`src/rtl/rat_restore_walker_pkg.sv`:
```
// +----------------------------------------------------------------------------+
// | rat_restore_walker_pkg                                                     |
// | Shared ROB / physical-register widths and the walker state encoding.       |
// | Revision: 1.0                                                              |
// +----------------------------------------------------------------------------+
`default_nettype none

package rat_restore_walker_pkg;

   localparam int c_rob_size         = 64;
   localparam int c_rob_id_width     = $clog2(c_rob_size);
   localparam int c_phy_reg_id_width = 7;

   typedef enum logic [1:0] {
      ST_IDLE = 2'd0,
      ST_WALK = 2'd1,
      ST_DONE = 2'd2
   } walker_state_t;

endpackage : rat_restore_walker_pkg

`default_nettype wire

```
`src/rtl/rat_restore_walker.sv`:
```
// +----------------------------------------------------------------------------+
// | rat_restore_walker                                                         |
// | Flush recovery: walks the squashed ROB range youngest-to-oldest, restoring |
// | RAT mappings and releasing squashed physical registers; stalls rename.     |
// | Optional macro RAT_WALKER_PERF_EN adds walker_perf_walk_cycles.            |
// | Revision: 1.0                                                              |
// +----------------------------------------------------------------------------+
`default_nettype none

module rat_restore_walker
   import rat_restore_walker_pkg::*;
#(
   parameter int ROB_SIZE         = c_rob_size,
   parameter int ROB_ID_WIDTH     = $clog2(ROB_SIZE),
   parameter int PHY_REG_ID_WIDTH = c_phy_reg_id_width
) (
   input  logic                        clk,
   input  logic                        rst,
   input  logic                        flush_req,
   input  logic [ROB_ID_WIDTH-1:0]     flush_rob_id,
   input  logic [ROB_ID_WIDTH-1:0]     rob_tail_id,
   input  logic                        rob_full,
   output logic [ROB_ID_WIDTH-1:0]     walker_rob_read_id,
   input  logic                        rob_walker_has_dest,
   input  logic [PHY_REG_ID_WIDTH-1:0] rob_walker_new_phy_id,
   input  logic [PHY_REG_ID_WIDTH-1:0] rob_walker_old_phy_id,
   output logic                        walker_rat_restore_map,
   output logic [PHY_REG_ID_WIDTH-1:0] walker_rat_restore_new_phy_id,
   output logic [PHY_REG_ID_WIDTH-1:0] walker_rat_restore_old_phy_id,
   output logic                        walker_freelist_release_valid,
   output logic [PHY_REG_ID_WIDTH-1:0] walker_freelist_release_phy_id,
   output logic                        walker_rename_stall,
   output logic                        walker_flush_done
`ifdef RAT_WALKER_PERF_EN
   ,
   output logic [31:0]                 walker_perf_walk_cycles
`endif
);

   localparam logic [ROB_ID_WIDTH:0] c_full_count = (ROB_ID_WIDTH+1)'(ROB_SIZE);

   walker_state_t             r_state;
   walker_state_t             w_next_state;
   logic [ROB_ID_WIDTH-1:0]   r_ptr;
   logic [ROB_ID_WIDTH-1:0]   w_next_ptr;
   logic [ROB_ID_WIDTH:0]     r_remaining;
   logic [ROB_ID_WIDTH:0]     w_next_remaining;

   logic [ROB_ID_WIDTH-1:0]   w_start_ptr;
   logic [ROB_ID_WIDTH-1:0]   w_range_diff;
   logic [ROB_ID_WIDTH:0]     w_start_remaining;

   // Equal head/tail is ambiguous: only rob_full distinguishes full from empty.
   assign w_start_ptr       = rob_tail_id - ROB_ID_WIDTH'(1);
   assign w_range_diff      = rob_tail_id - flush_rob_id;
   assign w_start_remaining = (rob_full && (rob_tail_id == flush_rob_id))
                              ? c_full_count : {1'b0, w_range_diff};

   always_ff @(posedge clk) begin
      if (!rst) begin
         r_state     <= ST_IDLE;
         r_ptr       <= '0;
         r_remaining <= '0;
      end else begin
         r_state     <= w_next_state;
         r_ptr       <= w_next_ptr;
         r_remaining <= w_next_remaining;
      end
   end

   always_comb begin
      w_next_state                   = r_state;
      w_next_ptr                     = r_ptr;
      w_next_remaining               = r_remaining;
      walker_rob_read_id             = r_ptr;
      walker_rat_restore_map         = 1'b0;
      walker_rat_restore_new_phy_id  = '0;
      walker_rat_restore_old_phy_id  = '0;
      walker_freelist_release_valid  = 1'b0;
      walker_freelist_release_phy_id = '0;
      walker_rename_stall            = (r_state != ST_IDLE);
      walker_flush_done              = (r_state == ST_DONE);

      case (r_state)
         ST_IDLE: begin
            if (flush_req) begin
               w_next_ptr       = w_start_ptr;
               w_next_remaining = w_start_remaining;
               w_next_state     = (w_start_remaining == '0) ? ST_DONE : ST_WALK;
            end
         end
         ST_WALK: begin
            if (rob_walker_has_dest) begin
               walker_rat_restore_map         = 1'b1;
               walker_rat_restore_new_phy_id  = rob_walker_new_phy_id;
               walker_rat_restore_old_phy_id  = rob_walker_old_phy_id;
               walker_freelist_release_valid  = 1'b1;
               walker_freelist_release_phy_id = rob_walker_new_phy_id;
            end
            w_next_ptr       = r_ptr - ROB_ID_WIDTH'(1);
            w_next_remaining = r_remaining - (ROB_ID_WIDTH+1)'(1);
            if (r_remaining == (ROB_ID_WIDTH+1)'(1)) begin
               w_next_state = ST_DONE;
            end
         end
         ST_DONE: begin
            w_next_state = ST_IDLE;
         end
         default: begin
            w_next_state = ST_IDLE;
         end
      endcase
   end

`ifdef RAT_WALKER_PERF_EN
   logic [31:0] r_perf_walk_cycles;

   always_ff @(posedge clk) begin
      if (!rst) begin
         r_perf_walk_cycles <= '0;
      end else if ((r_state == ST_WALK) && (r_perf_walk_cycles != '1)) begin
         r_perf_walk_cycles <= r_perf_walk_cycles + 32'd1;
      end
   end

   assign walker_perf_walk_cycles = r_perf_walk_cycles;
`endif

endmodule : rat_restore_walker

`default_nettype wire

```
`config.mk`:
```
export PLATFORM = ihp-sg13g2
export DESIGN_NAME = rat_restore_walker
export DESIGN_NICKNAME = d
export VERILOG_FILES = /design/src/rtl/rat_restore_walker_pkg.sv /design/src/rtl/rat_restore_walker.sv
export SDC_FILE = /design/constraint.sdc
export NUM_CORES = 1
export LEC_CHECK = 0
export BUFFER_PORTS_ARGS = -buffer_cell sg13g2_buf_2
export CORE_MARGIN = 18
export CORE_UTILIZATION = 25
export DETAILED_ROUTE_END_ITERATION = 12
export PLACE_DENSITY_LB_ADDON = 0.1
export SKIP_LAST_GASP = 1
export SLEW_MARGIN = 15
export SYNTH_ARGS = -nofsm -noshare
export SYNTH_HDL_FRONTEND = slang
export SYNTH_SLANG_ARGS = --single-unit
```
`constraint.sdc`:
```
create_clock -name clk -period 1 [get_ports clk]
set_input_delay 0.1 -clock clk [delete_from_list [all_inputs] [get_ports clk]]
set_output_delay 0.1 -clock clk [all_outputs]
set_load 0.01 [all_outputs]
```
==> out/metrics.cfg, run 1 <==
[outcome]
status = finished with violations
violations = negative setup slack

[logic_synthesis]
synth_comb_area_leader = simple AND/OR/NAND/NOR gates
synth_xor_area_share_pct = 7.02
yosysWarnings = 1
synth.area.mux_share_pct = 1.46
syn_avg_cell_area_um2 = 12.3
synth_cells = 201
seq_area_frac_synth_pct = 29.6
synth-compound-area-share_pct = 21.0
ys_ff_latch = 15
synthDistinctLibCells = 28
yosys.area_share.simple_pct = 34.2
yosysTopAreaCellShare_pct = 29.6
syn-cell-area_um2 = 2480
yosys-top-cells-area = dfrbpq_1 (30%), o21ai_1 (9.9%), and2_1 (7.0%)
synth_top_area_cell = dfrbpq_1

[sta]
skew_ps = 5.13
setup_ws_ps = -117
fin_crit_ps = 1120
fmax_ghz = 0.895
setup_violations = 36
relSlewSlack_pct = 91.7
hold_viol = 0
drv_fanout = 0
rsz0062_at_grt = yes
slew_viol_final = 0
worst_slew_pin_slew_ps = 208
finalCritPeriodShare_pct = 112

[floorplan]
dieArea_um2 = 18400
core_um2 = 9770
fp.dieH_um = 136
die_w_um = 136
start_util_pct = 25.4
io_pins = 62
row_count = 26
num_tap_cells = 0

[pwr]
peakVddDrop_mv = 5.35
power.total_mw = 2.14
leakage_nw = 372
power_density_nw_per_um2 = 525

[critical_path]
crit_path_max_incr_delay_ps = 180
crit_chain = nor2b_2, buf_8, buf_8, and2_2, buf_8, and2_1, buf_2
cp_slowest_cell = dfrbpq_1
crit_start = r_state[0]
regToRegStartpoint = r_state[1]
crit_buf_inv = 4
worstSetupPathType = reg2out
crit_family = simple AND/OR/NAND/NOR gates
cpMostUsedCell = buf_8
crit_path_end_kind = output port
path_max_fanout = 8
cp_data_required_time_ps = 900
worstSetupStartpointType = register
worstPathArrival_ps = 1020

[routing]
ant_nets = 0
num_vias = 1763
wl_per_cell_um = 21.0
routed_via_density = 4.99
drtPass1Iterations = 4
drt_iter0_markers = 89
drc_errors = 0
wl_um = 7410

[grt]
antenna_found_initial = 0
grt_max_degree = 9
grt_pass1_wl_um = 11000
grt_pass1_vias = 1843
grt_usage_pct = 5.35
overflow = 0

[layout]
nets = 383
diodes = 0
syn_to_final_growth_pct = 64.2
fin_util_pct = 41.7
drive_gt1_share_pct = 33.7
fin_area_um2 = 4070

[clocking]
clk_pin_slew_ps = 40
h-tree-depth = 2
postCtsHoldBufs = 0
cts-buffers-inserted = 5
clockRootBuffer = buf_4
numClockSinks = 15
cts_tree = done
cts_max_path_buffers = 2
clk_latency_ps = 190

[place]
dpl_cell_area_um2 = 3550
gp_congestion = 0.503
hpwlAfterDp_um = 5990
io_buffers = 61

[worst_hold_path]
hold_start = rst
hp-class = in2reg

[flow_run]
maxCapViolations = 0

[layout by cell type (no fill, tap or decap), types with 2 or more instances in the layout]
| master | n |
|---|---|
| a221oi_1 | 5 |
| xor2_1 | 4 |
| nor2b_2 | 6 |
| and3_1 | 3 |
| buf_8 | 13 |
| dfrbpq_2 | 3 |
| nor2_2 | 2 |
| nor3_2 | 5 |
| buf_2 | 73 |
| inv_1 | 10 |
| buf_4 | 7 |
| a21oi_2 | 3 |
| nand3_1 | 3 |
| o21ai_1 | 27 |
| nand2b_1 | 7 |
| tiehi | 15 |
| a21oi_1 | 12 |
| buf_1 | 59 |
| nand3b_1 | 4 |
| nor2_1 | 14 |
| nor3_1 | 5 |
| xnor2_1 | 8 |
| and2_1 | 18 |
| nand2_2 | 3 |
| nand2_1 | 14 |
| dfrbpq_1 | 12 |
| a22oi_1 | 5 |
| nor2b_1 | 4 |
[timing repair]
action | 4_1_cts | 5_1_grt
setup endpoints to repair | 36 | 40
pin swaps | 16 | 21
resized for setup | 23 | 27
setup buffers | 12 | 10
[power by group]
group / internal [mW] / switching (mW)
clock network: 0.209 / 0.161
registers: 0.906 / 0.0295
logic: 0.434 / 0.398
total: 1.55 / 0.588
[sequential cells by signal (all words and copies together) (netlist names)]
signal and count:
r_remaining 7, r_state 2, walker_rob_read_id 6
[metal layers]
metal   vias to the layer above  wire length (µm)  track usage (%)
Metal1                      981                 -                -
Metal2                      746              3810             12.5
Metal3                       36              3410             9.09
Metal4                        0               195            0.181
Metal5                        -                 0                0
[Yosys cell counts (all sizes together)]
| cell type | number |
|---|---|
| a21o | 1 |
| a21oi | 15 |
| a221oi | 5 |
| a22oi | 5 |
| and2 | 19 |
| and3 | 3 |
| buf | 15 |
| dfrbpq | 15 |
| inv | 9 |
| mux2 | 2 |
| nand2 | 17 |
| nand2b | 8 |
| nand3 | 3 |
| nand3b | 4 |
| nand4 | 1 |
| nor2 | 16 |
| nor2b | 10 |
| nor3 | 10 |
| nor4 | 1 |
| o21ai | 27 |
| or2 | 1 |
| or4 | 1 |
| tiehi | 1 |
| xnor2 | 8 |
| xor2 | 4 |
[tightest hold or removal path, cell delays in order]
cell	delay [ps]
buf_2	100
o21ai_1	50
a221oi_1	30
[worst paths after layout]
kind | end | depth (start not counted) | slack [ps]
worst max-delay path | walker_rat_restore_new_phy_id[5] | 7 | -120
worst min-delay path | r_remaining[5] | 3 | 140
worst max register to register | walker_rob_read_id[2] | 9 | -110
worst min register to register | walker_rob_read_id[5] | 2 | 380
[cells by family (layout without fill, tap and decap cells)]
family / after synthesis / count (layout)
AOI/OAI and AO/OA: 53 / 53
xor gates and xnor gates: 12 / 12
buffers and inverters: 24 / 162
DFF: 15 / 15
muxes: 2 / 2
other: 1 / 15
and+or+nand+nor: 94 / 94
[cell type report]
type | instances | area [µm²]
clock buffers | 7 | 87.1
clock inverters | 1 | 5.44
fillers | 666 | 5690
inverters | 9 | 49.0
multi-input cells | 161 | 1670
flip-flops and latches | 15 | 740
tie cells | 15 | 109
repair buffers | 145 | 1410
[stage by stage]
stage	cells	setup TNS, ps	hold WS [ps]	worst slack (ps)
2_1_floorplan	215	-67.7	187	-27.2
3_3_place_gp	328	-2890	341	-175
3_5_place_dp	328	-2830	340	-178
4_1_cts	347	-3100	147	-128
5_1_grt	353	-5610	161	-185
6_report	353	-3300	142	-117
Note: power is estimated with default switching activity, not from simulation.
==> run 2: changes to the inputs <==
--- a/config.mk
+++ b/config.mk
@@ -9,7 +9,7 @@
 export CORE_MARGIN = 18
 export CORE_UTILIZATION = 25
 export DETAILED_ROUTE_END_ITERATION = 12
-export PLACE_DENSITY_LB_ADDON = 0.1
+export PLACE_DENSITY = 0.58
 export SKIP_LAST_GASP = 1
 export SLEW_MARGIN = 15
 export SYNTH_ARGS = -nofsm -noshare
==> run 2 against run 1 <==
Compared with the run above:
- first-iteration DRC count is 19% higher
- highest routed layer unchanged
- combinational power down 2%
- setup slack gained 11 ps
- clock power about the same
- maximum frequency rose by 1.0%
- the run still ends with negative setup slack unresolved
- critical path depth decreased by 1
- clock-buffer cell count is the same
- core utilization decreased by 0.50 points
- flip-flop and latch count unchanged
- die area stayed put
==> out/metrics.cfg, run 2 (synthesis gave the netlist of run 1 again) <==
[place]
gp_congestion = 0.488  ; was 0.503
hpwlAfterDp_um = 5930  ; was 5990 µm
place_inst = 325  ; was 328
pre_cts_slack_ps = -169  ; was -178 ps
io_buffers = 61  ; unchanged

[critical_path]
rr_worst_depth = 9  ; unchanged
crit_family = simple AND/OR/NAND/NOR gates  ; unchanged
path_max_fanout = 4  ; was 8
crit_path_max_incr_delay_ps = 190  ; was 180 ps
crit_chain = nor2b_2, buf_2, and2_2, buf_8, and2_1, buf_2  ; was nor2b_2, buf_8, buf_8, and2_2, buf_8, and2_1, buf_2
worstPathArrival_ps = 1010  ; was 1020 ps
cp_data_required_time_ps = 900  ; about the same
crit_buf_inv = 3  ; was 4
worstSetupPathType = reg2out  ; unchanged
cp_slowest_cell = dfrbpq_2  ; was dfrbpq_1
cp.depth = 6  ; was 7
crit_path_end_kind = output port  ; unchanged
worstSetupStartpointType = register  ; unchanged
cpMostUsedCell = buf_2  ; was buf_8

[clocking]
postCtsHoldBufs = 0  ; unchanged
cts-buffers-inserted = 5  ; unchanged
cts_tree = done  ; unchanged
clk_latency_ps = 190  ; about the same
numClockSinks = 15  ; unchanged
h-tree-depth = 2  ; unchanged
cts_max_path_buffers = 2  ; unchanged
clk_pin_slew_ps = 40  ; about the same
clockRootBuffer = buf_4  ; unchanged

[worst_hold_path]
hold_depth = 3  ; unchanged
hp-class = in2reg  ; unchanged

[sta]
setup_ws_ps = -106  ; was -117 ps
setup_violations = 34  ; was 36
hold_slack_ps = 136  ; was 142 ps
relSlewSlack_pct = 91.5  ; was 91.7%
slew_viol_final = 0  ; unchanged
fmax_ghz = 0.905  ; was 0.895 GHz
hold_viol = 0  ; unchanged
finalCritPeriodShare_pct = 111  ; was 112%
worst_slew_pin_slew_ps = 214  ; was 208 ps
rsz0062_at_grt = yes  ; unchanged
skew_ps = 3.88  ; was 5.13 ps
fin_crit_ps = 1110  ; was 1120 ps
drv_fanout = 0  ; unchanged

[routing]
top_layer_used = Metal4  ; unchanged
wl_metal2_um = 3610  ; was 3810 µm
ant_nets = 0  ; unchanged
drtPass1Iterations = 4  ; unchanged
drt_iter0_markers = 106  ; was 89
routed_via_density = 5.11  ; was 4.99
drc_errors = 0  ; unchanged
num_vias = 1777  ; was 1763
wl_per_cell_um = 21.0  ; about the same
wl_metal3_um = 3460  ; was 3410 µm
dr_wl_metal4_um = 237  ; was 195 µm
wl_um = 7300  ; was 7410 µm

[pwr]
power.total_mw = 2.12  ; was 2.14 mW
peakVddDrop_mv = 3.09  ; was 5.35 mV
leakage_nw = 382  ; was 372 nW
power_density_nw_per_um2 = 527  ; was 525 nW/µm²

[outcome]
status = finished with violations  ; unchanged
violations = negative setup slack  ; unchanged

[floorplan]
core_um2 = 9770  ; unchanged
dieArea_um2 = 18400  ; unchanged
die_w_um = 136  ; unchanged
row_count = 26  ; unchanged
io_pins = 62  ; unchanged
start_util_pct = 25.4  ; unchanged
num_tap_cells = 0  ; unchanged
fp.dieH_um = 136  ; unchanged

[layout]
final_cells = 348  ; was 353
syn_to_final_growth_pct = 62.3  ; was 64.2%
final_common_cell = buf_2  ; unchanged
nets = 378  ; was 383
most-common-layout-cells = buf_2 (71), buf_1 (57), o21ai_1 (27), and2_1 (18), tiehi (15)  ; was buf_2 (73), buf_1 (59), o21ai_1 (27), and2_1 (18), tiehi (15)
top_register = r_remaining  ; unchanged
drive_gt1_share_pct = 32.8  ; was 33.7%
largest_reg_flops = 7  ; unchanged
diodes = 0  ; unchanged
n_fill_cell = 645  ; was 666

[flow_run]
maxCapViolations = 0  ; unchanged

[grt]
antenna_found_initial = 0  ; unchanged
grt_usage_pct = 5.21  ; was 5.35%
overflow = 0  ; unchanged
grt_pass1_wl_um = 10700  ; was 11000 µm
grt_pass1_vias = 1733  ; was 1843
grt_max_degree = 9  ; unchanged

==> run 2: cell types whose count changed in the layout (fill, tap and decap cells not counted), moves of 2 or more <==
cell	delta
a21oi_1	+2
buf_8	-2
a21oi_2	-2
buf_1	-2
buf_2	-2
==> run 2: per-stage QoR <==
step                util (%)  area (µm²)  setup TNS, ps
floorplan                  -        2620          -67.7
global placement        36.2        3540          -1850
detailed placement      36.2        3540          -1850
CTS                     38.5        3760          -2390
global route            41.2        4020          -4860
finish                  41.2        4020          -2530
==> run 2: final timing paths <==
kind                    startpoint                               end  slack (ps)
min reg2reg  walker_rob_read_id[4]             walker_rob_read_id[4]         380
min                            rst             walker_rob_read_id[1]         140
max reg2reg             r_state[0]             walker_rob_read_id[2]        -100
max                     r_state[0]  walker_rat_restore_new_phy_id[0]        -110
==> run 2: where the power goes <==
group / switching [mW] / internal [mW]
registers: 0.0328 / 0.907
logic: 0.387 / 0.427
clock network: 0.159 / 0.209
==> run 2: timing repair <==
item                                    CTS  global route
endpoints found under the setup margin   36            38
setup buffers                             5            12
gates resized for setup                  16            28
pin swaps                                15            19
==> run 2: layout make-up <==
class	count	area, µm²	area share [%]
clock buffer	7	87.1	2.16
clock inverter	1	5.44	0.135
inverter	9	49.0	1.22
sequential	15	742	18.4
timing repair buffer	140	1380	34.2
multi-input combinational	161	1650	41.1
tie	15	109	2.71
==> run 2: worst reg2reg max path, stage by stage, from the launching register on <==
cell      delay (ps)
dfrbpq_2         190
buf_2             80
nand2b_2          60
mux2_2           170
buf_1             80
buf_2             90
xnor2_1           90
a21oi_1           80
o21ai_1          100
inv_1             40
==> run 2: routing by layer <==
layer | vias up | GRT usage [%]
Metal1 | 974 | -
Metal2 | 768 | 12.0
Metal3 | 35 | 8.82
Metal4 | 0 | 0.388
Metal5 | - | 0
==> run 3: changes to the inputs <==
--- a/config.mk
+++ b/config.mk
@@ -5,11 +5,11 @@
 export SDC_FILE = /design/constraint.sdc
 export NUM_CORES = 1
 export LEC_CHECK = 0
+export ABC_AREA = 1
 export BUFFER_PORTS_ARGS = -buffer_cell sg13g2_buf_2
-export CORE_MARGIN = 18
-export CORE_UTILIZATION = 25
+export CORE_UTILIZATION = 45
 export DETAILED_ROUTE_END_ITERATION = 12
-export PLACE_DENSITY = 0.58
+export PLACE_DENSITY = 0.89
 export SKIP_LAST_GASP = 1
 export SLEW_MARGIN = 15
 export SYNTH_ARGS = -nofsm -noshare
==> run 3 against run 2 <==
Compared with the run above:
- the flow still finishes with violations (negative setup slack)
- cell count down 8.9%
- clock-buffer cell count unchanged
- combinational power down 12%
- non-clock buffer count down 21
- area after synthesis down 9.2%
- wire length down 13%
- worst hold slack better by 6.1 ps
- setup slack worse by 130 ps
- sequential share of layout area up 2.9 points
- die area down 39%
- via count down 13%
- maximum frequency down 11%
- critical endpoint is now walker_rob_read_id[5]
- largest cell class unchanged
- largest power group unchanged
==> out/metrics.cfg, run 3 <==
[pwr]
power_density_nw_per_um2 = 595  ; was 527 nW/µm²
switching_share_pct = 27.8  ; was 27.3%
power.total_mw = 2.06  ; was 2.12 mW
p_int_mw = 1.49  ; was 1.54 mW
leakage_nw = 110  ; was 382 nW
seqPwrFrac_pct = 47.6  ; was 44.3%
power.switching_mw = 0.572  ; was 0.579 mW
peakVddDrop_mv = 12.6  ; was 3.09 mV
power_frac_clock_pct = 17.7  ; was 17.4%
combPwrFrac_pct = 34.8  ; was 38.3%

[layout]
final_common_cell = buf_2  ; unchanged
drive_gt1_share_pct = 32.5  ; was 32.8%
fin_util_pct = 72.5  ; was 41.2%
most-common-layout-cells = buf_2 (66), buf_1 (52), nand2_1 (24), inv_1 (23)  ; was buf_2 (71), buf_1 (57), o21ai_1 (27), and2_1 (18), tiehi (15)
n_fill_cell = 218  ; was 645
largest_reg_flops = 7  ; unchanged
syn_to_final_growth_pct = 53.4  ; was 62.3%
nets = 347  ; was 378
top_register = r_remaining  ; unchanged
diodes = 0  ; unchanged

[critical_path]
worstSetupPathType = reg2reg  ; was reg2out
r2r_slack_ps = -240  ; was -100 ps
path_max_fanout = 3  ; was 4
crit_family = simple AND/OR/NAND/NOR gates  ; unchanged
crit_chain = inv_4, nor2_2, buf_2, mux2_1, nor2_2, nand2_2, nor2_2, nand2_2, xnor2_1, a22oi_1  ; was nor2b_2, buf_2, and2_2, buf_8, and2_1, buf_2
cp_slowest_cell = dfrbpq_2  ; unchanged
worstSetupStartpointType = register  ; unchanged
worstPathArrival_ps = 1300  ; was 1010 ps
cp_data_required_time_ps = 1060  ; was 900 ps
crit_path_end_kind = register  ; was output port
crit_buf_inv = 2  ; was 3
cpMostUsedCell = nor2_2  ; was buf_2
crit_path_max_incr_delay_ps = 200  ; was 190 ps

[sta]
worst_slew_pin_slew_ps = 185  ; was 214 ps
fmax_ghz = 0.807  ; was 0.905 GHz
drv_fanout = 0  ; unchanged
setup_ws_ps = -239  ; was -106 ps
finalCritPeriodShare_pct = 124  ; was 111%
rsz0062_at_grt = yes  ; unchanged
hold_viol = 0  ; unchanged
relSlewSlack_pct = 92.6  ; was 91.5%
setup_violations = 30  ; was 34
slew_viol_final = 0  ; unchanged
skew_ps = 8.14  ; was 3.88 ps
fin_crit_ps = 1240  ; was 1110 ps

[grt]
antenna_found_initial = 0  ; unchanged
overflow = 0  ; unchanged
metal3_usage_pct = 12.4  ; was 8.82%
grt_pass1_wl_um = 9850  ; was 10700 µm
grt_max_degree = 9  ; unchanged
grt_usage_pct = 8.24  ; was 5.21%
grt_pass1_vias = 1565  ; was 1733
metal2_usage_pct = 21.3  ; was 12.0%
use_metal4_pct = 0.396  ; was 0.388%
grt-busiest-layer = Metal2  ; unchanged

[flow_run]
maxCapViolations = 0  ; unchanged

[logic_synthesis]
syn_avg_cell_area_um2 = 11.9  ; was 12.3 µm²
yosysMostFrequentCell = nand2_1  ; was o21ai_1
syn-cell-area_um2 = 2250  ; was 2480 µm²
yosysWarnings = 1  ; unchanged
ys_ff_latch = 15  ; unchanged
synthDistinctLibCells = 26  ; was 28
ys.flop_type = dfrbpq_1  ; unchanged
yosys-top-cells-area = dfrbpq_1 (33%), nand2_1 (9.7%), nor2b_1 (6.4%)  ; was dfrbpq_1 (30%), o21ai_1 (9.9%), and2_1 (7.0%)
synth_top_area_cell = dfrbpq_1  ; unchanged
yosysTopAreaCellShare_pct = 32.6  ; was 29.6%
synth.top_cells.by_count = nand2_1 (30), inv_1 (23), nor2_1 (16), nor2b_1 (16)  ; was o21ai_1 (27), and2_1 (19), nand2_1 (17)
seq_area_frac_synth_pct = 32.6  ; was 29.6%
synth_cells = 189  ; was 201

[clocking]
numClockSinks = 15  ; unchanged
cts-buffers-inserted = 5  ; unchanged
cts_tree = done  ; unchanged
postCtsHoldBufs = 0  ; unchanged
clk_latency_ps = 190  ; about the same
clockRootBuffer = buf_4  ; unchanged
h-tree-depth = 2  ; unchanged
cts_max_path_buffers = 2  ; unchanged
clk_pin_slew_ps = 40  ; about the same

[floorplan]
row_count = 18  ; was 26
num_tap_cells = 0  ; unchanged
start_util_pct = 47.2  ; was 25.4%
io_pins = 62  ; unchanged
die_w_um = 106  ; was 136 µm
fp.dieH_um = 106  ; was 136 µm
core_um2 = 4770  ; was 9770 µm²
dieArea_um2 = 11200  ; was 18400 µm²

[place]
gp_congestion = 0.605  ; was 0.488
io_buffers = 61  ; unchanged
pre_cts_slack_ps = -140  ; was -169 ps
hpwlAfterDp_um = 4910  ; was 5930 µm

[outcome]
violations = negative setup slack  ; unchanged
status = finished with violations  ; unchanged

[routing]
wl_per_cell_um = 20.1  ; was 21.0 µm
ant_nets = 0  ; unchanged
routed_via_density = 4.89  ; was 5.11
wl_um = 6370  ; was 7300 µm
num_vias = 1551  ; was 1777
drt_iter0_markers = 172  ; was 106
drc_errors = 0  ; unchanged
drtPass1Iterations = 4  ; unchanged

[worst_hold_path]
hp-class = in2reg  ; unchanged

run 3: timing repair:
action,4_1_cts,5_1_grt
setup buffers,27,13
endpoints found under the setup margin,31,37
hold endpoints to repair,0,0
pin swaps,5,9
gates resized for setup,18,12
run 3: power by group through the flow:
stage               Clock (mW)  Combinational [mW]  Sequential (mW)
floorplan                    0               0.362            0.985
global placement             0               0.600            0.981
detailed placement           0               0.620            0.984
CTS                      0.366               0.670            0.976
global route             0.400               0.790            0.986
finish                   0.364               0.715            0.979
run 3: cell families after synthesis:
family	after synthesis	synth area share (%)
AND/OR/NAND/NOR	89	33.2
XOR/XNOR	11	7.09
flip-flops	15	32.6
buffers and inverters	37	11.0
other	1	0.322
multiplexers	1	0.806
AO/OA/AOI/OAI	35	14.9
run 3: layout make-up:
class	count	area, µm²	share of cell area [%]
flip-flops and latches	15	737	21.3
repair buffers	119	1030	29.9
clock buffers	7	87.1	2.52
clock inverters	1	5.44	0.158
multi-input cells	136	1350	39.0
inverters	24	138	3.99
tie cells	15	109	3.15
run 3: path summary, 6_finish.rpt:
kind / start / endpoint / cells after the start
setup / recovery: r_state[0] / walker_rob_read_id[5] / 10
setup reg to reg: r_state[0] / walker_rob_read_id[5] / 10
hold / removal: rst / walker_rob_read_id[0] / 3
hold reg to reg: r_remaining[3] / r_remaining[3] / 2
run 3: worst min-delay path, cell delays in order:
cell and delay (ps):
buf_2 90, o21ai_1 70, a21oi_1 30
run 3: stage by stage:
stage,hold WS (ps),cells,cell area [µm²],TNS (ps)
after floorplan,272,203,2360,-512
after global placement,286,296,3130,-901
after detailed placement,308,296,3130,-2100
after CTS,114,311,3360,-3780
after global routing,130,317,3450,-7120
final,142,317,3450,-4200
run 3: per-layer routing:
metal	routed length (µm)	vias up
Metal1	-	843
Metal2	3210	644
Metal3	2810	64
Metal4	343	0
Metal5	0	-
